**config.mk**
```make
export PLATFORM = ihp-sg13g2
export DESIGN_NAME = spgd_ctrl_update_flat
export DESIGN_NICKNAME = d
export VERILOG_FILES = /design/src/rtl/spgd_ctrl_update_if.sv /design/src/rtl/spgd_ctrl_update.sv /design/src/flat_wrapper.sv
export SDC_FILE = /design/constraint.sdc
export NUM_CORES = 1
export LEC_CHECK = 0
export BUFFER_PORTS_ARGS = -buffer_cell sg13g2_buf_2
export CAP_MARGIN = 30
export CORE_MARGIN = 20
export CORE_UTILIZATION = 60
export CTS_CLUSTER_DIAMETER = 40
export CTS_CLUSTER_SIZE = 7
export DETAILED_ROUTE_END_ITERATION = 8
export PLACE_DENSITY = 0.85
export SYNTH_ARGS = -nofsm -noshare
export SYNTH_HDL_FRONTEND = slang
export SYNTH_SLANG_ARGS = --single-unit
```
**constraint.sdc**
```tcl
create_clock -name clk -period 3.2 [get_ports clk]
set_input_delay 0.32 -clock clk [delete_from_list [all_inputs] [get_ports clk]]
set_output_delay 0.32 -clock clk [all_outputs]
set_load 0.1 [all_outputs]
```
**src/rtl/spgd_ctrl_update_if.sv**
```systemverilog
// Stream bundle for the SPGD control-update stage: products in from the
// multiplier, updated control values out to the actuator/DAC stage.
interface spgd_ctrl_update_if #(
    parameter int DATA_WIDTH = 32,
    parameter int CH_BITS    = 3
) ();
    logic                  prod_valid;
    logic [DATA_WIDTH-1:0] prod_data;
    logic                  prod_ready;

    logic                  u_valid;
    logic [CH_BITS-1:0]    u_ch;
    logic [DATA_WIDTH-1:0] u_data;
    logic                  u_ready;

    // master: the update stage itself (sinks products, sources control values)
    modport master (
        input  prod_valid, prod_data, u_ready,
        output prod_ready, u_valid, u_ch, u_data
    );

    // slave: the surrounding datapath (multiplier upstream, DAC stage downstream)
    modport slave (
        output prod_valid, prod_data, u_ready,
        input  prod_ready, u_valid, u_ch, u_data
    );
endinterface

```
**src/rtl/spgd_ctrl_update.sv**
```systemverilog
// SPGD control-vector update: u[k] <- clamp(u[k] + product) per channel,
// streaming each updated value out and keeping the vector between passes.
module spgd_ctrl_update #(
    parameter int                    DATA_WIDTH = 32,
    parameter int                    INT_WIDTH  = 16,
    parameter int                    NUM_CH     = 8,
    parameter int                    CH_BITS    = 3,
    parameter logic [DATA_WIDTH-1:0] U_MAX      = 32'h0010_0000,
    parameter logic [DATA_WIDTH-1:0] U_MIN      = 32'hFFF0_0000,
    parameter logic [DATA_WIDTH-1:0] U_INIT     = '0
) (
    input  logic                clk,
    input  logic                rst_n,
    input  logic                start,
    input  logic                clear,
    spgd_ctrl_update_if.master  bus,
    output logic                busy,
    output logic                done,
    output logic                sat_flag
);

    localparam int IDX_W = (NUM_CH > 1) ? $clog2(NUM_CH) : 1;

    // Bad parameter sets are rejected at elaboration rather than misbehaving silently.
    if (NUM_CH < 2 || CH_BITS < IDX_W || INT_WIDTH > DATA_WIDTH ||
        $signed(U_MIN) > $signed(U_MAX)) begin : g_param_err
        $error("spgd_ctrl_update: illegal parameter set");
    end

    // Clamp limits widened by one bit so they compare against the unwrapped sum.
    localparam logic signed [DATA_WIDTH:0] MAX_W = {U_MAX[DATA_WIDTH-1], U_MAX};
    localparam logic signed [DATA_WIDTH:0] MIN_W = {U_MIN[DATA_WIDTH-1], U_MIN};

    typedef enum logic [1:0] {
        IDLE   = 2'd0,
        ACCEPT = 2'd1,
        EMIT   = 2'd2,
        DONE   = 2'd3
    } state_e;

    state_e                state_q;
    logic [CH_BITS-1:0]    k_q;
    logic [DATA_WIDTH-1:0] u_q [NUM_CH];
    logic                  prod_ready_q;
    logic                  u_valid_q;
    logic [DATA_WIDTH-1:0] u_data_q;
    logic                  busy_q;
    logic                  done_q;
    logic                  sat_q;

    logic [IDX_W-1:0]             k_idx;
    logic [DATA_WIDTH-1:0]        cur_u;
    logic signed [DATA_WIDTH:0]   sum_w;
    logic [DATA_WIDTH-1:0]        clamped_d;
    logic                         clip_d;
    logic                         last_ch;

    assign k_idx   = k_q[IDX_W-1:0];
    assign last_ch = (k_q == CH_BITS'(NUM_CH - 1));

    // NOTE: combinational blocks use blocking assignments and give every output
    // a default first, so no path leaves a value held and no latch is inferred.
    always_comb begin
        cur_u     = u_q[k_idx];
        sum_w     = $signed({cur_u[DATA_WIDTH-1], cur_u})
                  + $signed({bus.prod_data[DATA_WIDTH-1], bus.prod_data});
        clamped_d = sum_w[DATA_WIDTH-1:0];
        clip_d    = 1'b0;
        if (sum_w > MAX_W) begin
            clamped_d = U_MAX;
            clip_d    = 1'b1;
        end else if (sum_w < MIN_W) begin
            clamped_d = U_MIN;
            clip_d    = 1'b1;
        end
    end

    // NOTE: sequential state uses non-blocking assignments only, so every
    // register samples pre-edge values regardless of statement order.
    always_ff @(posedge clk or negedge rst_n) begin
        if (!rst_n) begin
            state_q      <= IDLE;
            k_q          <= '0;
            prod_ready_q <= 1'b0;
            u_valid_q    <= 1'b0;
            u_data_q     <= '0;
            busy_q       <= 1'b0;
            done_q       <= 1'b0;
            sat_q        <= 1'b0;
            // NOTE: the register file is small and must come up at U_INIT, so it
            // lives in flops with a reset rather than in an un-resettable RAM.
            for (int i = 0; i < NUM_CH; i++) begin
                u_q[i] <= U_INIT;
            end
        end else begin
            done_q <= 1'b0;
            case (state_q)
                IDLE: begin
                    if (clear) begin
                        for (int i = 0; i < NUM_CH; i++) begin
                            u_q[i] <= U_INIT;
                        end
                    end else if (start) begin
                        k_q          <= '0;
                        sat_q        <= 1'b0;
                        prod_ready_q <= 1'b1;
                        busy_q       <= 1'b1;
                        state_q      <= ACCEPT;
                    end
                end

                ACCEPT: begin
                    if (bus.prod_valid) begin
                        u_q[k_idx]   <= clamped_d;
                        u_data_q     <= clamped_d;
                        prod_ready_q <= 1'b0;
                        u_valid_q    <= 1'b1;
                        state_q      <= EMIT;
                        if (clip_d) begin
                            sat_q <= 1'b1;
                        end
                    end
                end

                EMIT: begin
                    if (bus.u_ready) begin
                        u_valid_q <= 1'b0;
                        if (last_ch) begin
                            done_q  <= 1'b1;
                            state_q <= DONE;
                        end else begin
                            k_q          <= k_q + CH_BITS'(1);
                            prod_ready_q <= 1'b1;
                            state_q      <= ACCEPT;
                        end
                    end
                end

                DONE: begin
                    busy_q  <= 1'b0;
                    state_q <= IDLE;
                end

                default: begin
                    state_q <= IDLE;
                end
            endcase
        end
    end

    assign bus.prod_ready = prod_ready_q;
    assign bus.u_valid    = u_valid_q;
    assign bus.u_ch       = k_q;
    assign bus.u_data     = u_data_q;
    assign busy           = busy_q;
    assign done           = done_q;
    assign sat_flag       = sat_q;

endmodule
```
**src/flat_wrapper.sv**
```systemverilog
// flat-port wrapper written by rule: the top's interface ports become plain ports
module spgd_ctrl_update_flat 
#(
    parameter int                    DATA_WIDTH = 32,
    parameter int                    INT_WIDTH  = 16,
    parameter int                    NUM_CH     = 8,
    parameter int                    CH_BITS    = 3,
    parameter logic [DATA_WIDTH-1:0] U_MAX      = 32'h0010_0000,
    parameter logic [DATA_WIDTH-1:0] U_MIN      = 32'hFFF0_0000,
    parameter logic [DATA_WIDTH-1:0] U_INIT     = '0
)
  (clk, rst_n, start, clear, busy, done, sat_flag, bus_prod_valid, bus_prod_data, bus_u_ready, bus_prod_ready, bus_u_valid, bus_u_ch, bus_u_data);
  spgd_ctrl_update_if #(.DATA_WIDTH(DATA_WIDTH), .CH_BITS(CH_BITS)) bus_i ();
  input  logic clk;
  input  logic rst_n;
  input  logic start;
  input  logic clear;
  output logic busy;
  output logic done;
  output logic sat_flag;
  input wire logic [$bits(bus_i.prod_valid)-1:0] bus_prod_valid;
  input wire logic [$bits(bus_i.prod_data)-1:0] bus_prod_data;
  input wire logic [$bits(bus_i.u_ready)-1:0] bus_u_ready;
  output wire logic [$bits(bus_i.prod_ready)-1:0] bus_prod_ready;
  output wire logic [$bits(bus_i.u_valid)-1:0] bus_u_valid;
  output wire logic [$bits(bus_i.u_ch)-1:0] bus_u_ch;
  output wire logic [$bits(bus_i.u_data)-1:0] bus_u_data;
  assign bus_i.prod_valid = bus_prod_valid;
  assign bus_i.prod_data = bus_prod_data;
  assign bus_i.u_ready = bus_u_ready;
  assign bus_prod_ready = bus_i.prod_ready;
  assign bus_u_valid = bus_i.u_valid;
  assign bus_u_ch = bus_i.u_ch;
  assign bus_u_data = bus_i.u_data;
  spgd_ctrl_update #(.DATA_WIDTH(DATA_WIDTH), .INT_WIDTH(INT_WIDTH), .NUM_CH(NUM_CH), .CH_BITS(CH_BITS), .U_MAX(U_MAX), .U_MIN(U_MIN), .U_INIT(U_INIT)) u_core (.clk(clk), .rst_n(rst_n), .start(start), .clear(clear), .bus(bus_i), .busy(busy), .done(done), .sat_flag(sat_flag));
endmodule
```
==> flow_summary.yaml, run 1 <==
outcome:
  status: "complete, but fails checks"
  violations: "setup timing"
sta:
  fin_ws_ps: -125
  hold_violations: 0
  whs_ps: 223
  finalMaxSlewViolations: 0
  drv_fanout: 0
  slew_headroom_pct: 57.2
  rsz0062_at_grt: "true"
  final-setup-viol-count: 149
  tightest_slew_ps: 1070
  fin_setup_tns_ps: -8180
  clock.fmax_mhz: 301
  fin_worst_skew_ps: 14.6
  layout_min_cycle_time_ps: 3320
  finalCritPeriodShare_pct: 104
clock_network:
  cts_buffers: 44
  cts_tree: "built"
  cts_hold_buf: 0
  cts_buffer_depth: 3
  clkTransAtPathRegs_ps: 30
  h-tree-depth: 3
  root_buffer: "buf_8"
  clock-sinks: 208
  clk_latency_ps: 310
route:
  first_pass_iters: 5
  routed_wl_mm: 64.0
  wire_per_inst_um: 32.7
  drc_errors: 0
  dr_wl_metal3_mm: 27.3
  drtAntennaViolNets: 0
  drt_iter0_markers: 1465
  vias: 13800
  viasPerCell: 7.04
  routedLengthmetal2_mm: 28.6
  wl_metal4_mm: 7.55
cells_and_area:
  finalNetCount: 1975
  final_layout_size_suffix_gt1_share_pct: 15.6
  syn_to_final_growth_pct: 21.0
  antenna_cells: 0
synth:
  ys_seq_area_share_pct: 42.7
  ys_ff_latch: 208
  syn_inst: 1576
  avgSynthCellArea_um2: 15.1
  synth_top_cell_by_area: "dfrbpq_1"
  synth_warnings: 1
  netlist_area_mm2: 0.0239
  synth_most_common_cell: "nand2_1"
  yosys.cell_types.count: 39
  yosysTopAreaCellShare_pct: 42.7
  synthTopCellsByArea: "dfrbpq_1 43%, nand2_1 11%, o21ai_1 9.4%"
  synth_fp_nets: 1614
  synth_common_cells: "365 x nand2_1, 246 x o21ai_1, 208 x dfrbpq_1"
  synth_ff_type: "dfrbpq_1"
power:
  sw_frac_of_total_pct: 33.5
  leakage_nw: 892
  peakVddDrop_v: 0.00610
  switching_power_mw: 3.61
  clkPwrFrac_pct: 28.3
  p_per_area_mw_per_mm2: 373
  internal_power_mw: 7.17
  p_seq_share_pct: 36.0
  p_comb_share_pct: 35.7
grt:
  track_usage_pct: 13.3
  antenna_found_initial: 0
  grt_start_max_net_pins: 9
  overflow: 0
  grt_pass1_wl_mm: 89.9
  grt_pass1_vias: 12600
die:
  start_util_pct: 61.0
  die_w_um: 239
  row_count: 52
  die_h_um: 239
  tapCellCount: 0
  ioPinCount: 78
  fp.coreArea_mm2: 0.0392
  die_area_mm2: 0.0573
critical_path:
  critPathMaxStageDelay_ps: 270
  crit_path_end_kind: "flop"
  critPathSlowestCell: "or4_2"
  crit_chain: "buf_8, buf_8, buf_2, nand2b_1, nand3_1, a221oi_1, buf_2, nand2b_1, a221oi_1, o21ai_1, a22oi_1, buf_2, nand2_2, or4_2, xnor2_1, o21ai_1, and4_1, and4_2, nor2_2, buf_8, buf_4, buf_4, o21ai_1"
  cp_top_family: "simple AND/OR/NAND/NOR gates"
  r2r_setup_slack_ps: -120
  critical_path_required_ps: 3350
  path_buf_inv: 8
  cp.arrival_ps: 3480
  crit_fanout: 8
  startpoint_type: "flop"
  r2r_cells: 23
  cp.depth: 23
  crit_type: "flop to flop"
worst_hold_path:
  hp-class: "input pin to flop"
  min_path_cells: 2
placed_design:
  hpwl_mm: 44.3
  place_congestion: 0.530
  io_buffers: 77
  pre_cts_ws_ps: -248
run:
  max-cap-violations: 0
[timing repair]
action	CTS	global route
pin swaps	27	127
setup buffers	14	27
endpoints found under the hold margin	0	0
setup endpoints to repair	185	190
resized for setup	29	69
[area by class of cell]
cell class / instances / area (µm²)
inverter: 37 / 203
clock buffer: 53 / 2100
timing repair buffer: 467 / 4670
fill: 1581 / 10300
sequential: 208 / 10200
clock inverter: 17 / 103
multi-input combinational: 1179 / 11600
[state kept, by name, summed over array words and instances, names as in the netlist]
register               count
u_core.u_q               176
u_core.bus.u_data         22
u_core.bus.u_ch            3
u_core.state_q             2
u_core.bus.prod_ready      1
u_core.bus.u_valid         1
u_core.busy                1
u_core.done                1
u_core.sat_flag            1
[power by group through the flow]
stage	Sequential, mW	Combinational [mW]	Clock (mW)
after floorplan	4.39	1.89	0
after global placement	3.90	3.51	0
after detailed placement	3.91	3.57	0
after CTS	3.88	3.63	3.02
after global routing	3.89	4.03	3.14
final	3.88	3.84	3.05
[cells in the final DEF, fill, tap and decap left out, types with 26 or more instances in the layout]
cell      synthesis  layout
o21ai_1         246     246
buf_1            99     278
nand2b_1         59      58
nor2_1           71      67
and2_1           47      46
dfrbpq_1        208     205
xnor2_1          28      28
mux2_1           49      49
nor2b_1          29      26
inv_1            36      47
buf_16           15      50
nand2_1         365     362
buf_2             9     130
a21oi_1          39      34
buf_8            16      45
[stage by stage]
step / utilization (%) / power, mW / instance area, µm² / instances
global placement: 65.6 / 7.41 / 25700 / 1852
global route: 73.7 / 11.1 / 28900 / 1961
finish: 73.7 / 10.8 / 28900 / 1961
floorplan: - / 6.28 / 23900 / 1576
CTS: 71.9 / 10.5 / 28100 / 1936
detailed placement: 65.6 / 7.48 / 25700 / 1853
[metal layers]
| layer | global-route usage [%] | part of all wire, % |
|---|---|---|
| Metal5 | 0.168 | 0.87 |
| Metal3 | 21.2 | 43 |
| Metal4 | 1.22 | 12 |
| Metal2 | 31.9 | 45 |
[final timing paths]
kind / start / endpoint
setup / recovery: u_core.bus.u_ch[2]$_DFFE_PN0P_ / u_core.u_q[144]$_DFFE_PN0P_
hold / removal: bus_prod_valid / u_core.state_q[0]$_DFFE_PN0P_
setup reg to reg: u_core.bus.u_ch[2]$_DFFE_PN0P_ / u_core.u_q[144]$_DFFE_PN0P_
hold reg to reg: u_core.u_q[135]$_DFFE_PN0P_ / u_core.u_q[135]$_DFFE_PN0P_
max in group asynchronous: rst_n / u_core.u_q[98]$_DFFE_PN0P_
min in group asynchronous: rst_n / u_core.bus.u_data[20]$_DFFE_PN0P_
[cells by family after synthesis]
| kind of cell | after synthesis | synth area share, % |
|---|---|---|
| AO/OA/AOI/OAI | 354 | 14.5 |
| XOR/XNOR | 38 | 2.31 |
| multiplexers | 58 | 5.16 |
| flip-flops | 208 | 42.7 |
| buffers and inverters | 189 | 9.43 |
| AND/OR/NAND/NOR | 729 | 25.9 |
(Power assumes the default switching activity.)
==> run 2: changes to the inputs <==
--- a/config.mk
+++ b/config.mk
@@ -13,6 +13,7 @@
 export CTS_CLUSTER_SIZE = 7
 export DETAILED_ROUTE_END_ITERATION = 8
 export PLACE_DENSITY = 0.85
+export REMOVE_ABC_BUFFERS = 1
 export SYNTH_ARGS = -nofsm -noshare
 export SYNTH_HDL_FRONTEND = slang
 export SYNTH_SLANG_ARGS = --single-unit
==> constraint.sdc (replaced) <==
create_clock -name clk -period 3.34 [get_ports clk]
set_input_delay 0.334 -clock clk [delete_from_list [all_inputs] [get_ports clk]]
set_output_delay 0.334 -clock clk [all_outputs]
set_load 0.1 [all_outputs]
==> flow_summary.yaml, run 2 (synthesis gave the netlist of run 1 again) <==
grt:
  grt_start_max_net_pins: 9
  overflow: 0
  track_usage_pct: 14.2
  antenna_found_initial: 0
  grt_pass1_vias: 12600
  grt_pass1_wl_mm: 94.9
die:
  die_h_um: 239
  start_util_pct: 61.0
  die_area_mm2: 0.0573
  tapCellCount: 0
  fp.coreArea_mm2: 0.0392
  die_w_um: 239
  ioPinCount: 78
  row_count: 52
placed_design:
  dp.cells: 1804
  hpwl_mm: 44.8
  pre_cts_ws_ps: -283
  io_buffers: 77
  place_congestion: 0.541
clock_network:
  clkTransAtPathRegs_ps: 30
  cts_tree: "built"
  clk_latency_ps: 330
  cts_buffers: 50
  clock-sinks: 208
  cts_buffer_depth: 3
  root_buffer: "buf_8"
  h-tree-depth: 3
sta:
  slew_headroom_pct: 70.2
  clock.fmax_mhz: 282
  drv_fanout: 0
  rsz0062_at_grt: "true"
  finalCritPeriodShare_pct: 106
  fin_ws_ps: -204
  layout_min_cycle_time_ps: 3540
  final-setup-viol-count: 181
  tightest_slew_ps: 748
  fin_worst_skew_ps: 17.1
  whs_ps: 212
  finalMaxSlewViolations: 0
  fin_setup_tns_ps: -24330
  hold_violations: 0
power:
  sw_frac_of_total_pct: 33.2
  clkPwrFrac_pct: 32.4
  p_per_area_mw_per_mm2: 372
  leakage_nw: 883
  switching_power_mw: 3.62
  p_comb_share_pct: 33.6
  internal_power_mw: 7.29
  peakVddDrop_v: 0.00695
  p_seq_share_pct: 34.0
critical_path:
  startpoint_type: "flop"
  critical_path.most_common_cell: "buf_2"
  cp.arrival_ps: 3720
  crit_path_end_kind: "flop"
  cp_top_family: "simple AND/OR/NAND/NOR gates"
  crit_fanout: 8
  critPathSlowestCell: "dfrbpq_2"
  path_buf_inv: 10
  critPathMaxStageDelay_ps: 240
  crit_type: "flop to flop"
  critical_path_required_ps: 3510
cells_and_area:
  largest_reg_flops: 176
  antenna_cells: 0
  final_layout_size_suffix_gt1_share_pct: 16.4
  syn_to_final_growth_pct: 22.9
  layout_commonest_cell: "nand2_1"
  finalNetCount: 1961
  finalNonFillerCells: 1957
  top_register: "u_core.u_q"
  n_fill_cell: 1510
  fin_util_pct: 74.9
  final_cell_mix: "362 x nand2_1, 257 x buf_1, 246 x o21ai_1"
worst_hold_path:
  hp-class: "input pin to flop"
route:
  vias: 14100
  viasPerCell: 7.20
  dr_wl_metal3_mm: 27.5
  drtAntennaViolNets: 0
  first_pass_iters: 5
  drc_errors: 0
  routed_wl_mm: 66.6
  wire_per_inst_um: 34.0
  wl_metal4_mm: 9.40
  routedLengthmetal2_mm: 29.3
  drt_iter0_markers: 1660
outcome:
  violations: "setup timing"
  status: "complete, but fails checks"
run:
  max-cap-violations: 0
[run 2: cell count changes in the layout (fill, tap and decap cells not counted), sizes merged]
cell	delta
buf	-9
inv	+5
[run 2: metrics by stage]
stage          instance area (µm²)  power [mW]
2_1_floorplan                21800        5.79
3_3_place_gp                 25300        6.95
3_5_place_dp                 25300        7.01
4_1_cts                      28600        10.7
5_1_grt                      29300        11.2
6_report                     29300        10.9
[run 2: power by group through the flow]
stage / logic (mW) / clock network, mW / registers [mW]
detailed placement: 3.28 / 0 / 3.73
finish: 3.67 / 3.53 / 3.71
global route: 3.84 / 3.61 / 3.73
global placement: 3.23 / 0 / 3.73
CTS: 3.45 / 3.50 / 3.71
floorplan: 1.30 / 0 / 4.49
[run 2: final cells by class]
cell class	count	area [µm²]	area share, %
Multi-Input combinational cell	1179	11600	39.6
Clock inverter	22	158	0.538
Sequential cell	208	10200	34.7
Clock buffer	64	2600	8.86
Timing Repair Buffer	447	4570	15.6
Inverter	37	207	0.705
[run 2: final timing paths]
| kind | cells after the start | end | startpoint | slack, ps |
|---|---|---|---|---|
| worst max register to register | 25 | u_core.u_q[128]$_DFFE_PN0P_ | u_core.bus.u_ch[0]$_DFFE_PN0P_ | -200 |
| max in group asynchronous | 5 | u_core.u_q[230]$_DFFE_PN0P_ | rst_n | 2070 |
| worst min register to register | 2 | u_core.u_q[101]$_DFFE_PN0P_ | u_core.u_q[101]$_DFFE_PN0P_ | 280 |
| worst min-delay path | 2 | u_core.state_q[0]$_DFFE_PN0P_ | bus_prod_valid | 210 |
| min in group asynchronous | 1 | u_core.bus.u_data[14]$_DFFE_PN0P_ | rst_n | 280 |
| worst max-delay path | 25 | u_core.u_q[128]$_DFFE_PN0P_ | u_core.bus.u_ch[0]$_DFFE_PN0P_ | -200 |
[run 2: what timing repair did]
action                                  4_1_cts  5_1_grt
endpoints found under the setup margin      186      190
gates resized for setup                      41       77
hold buffers                                  0        0
setup buffers                                37       34
pin swaps                                    24      134
[run 2: worst register-to-register path, delay by kind of cell, from the launching register on]
kind,cells,stage delay (ps)
flip-flops,1,240
AND/OR/NAND/NOR,8,1120
AO/OA/AOI/OAI,6,770
XOR/XNOR,1,150
buffers and inverters,10,1100
[run 2: per-layer routing]
metal   share of wire (%)  vias to the layer above  track usage, %
Metal5               0.47                        -               0
Metal4                 14                       53            2.26
Metal3                 41                     1277            21.1
Metal2                 44                     6534            35.2
Metal1                  -                     6229               -
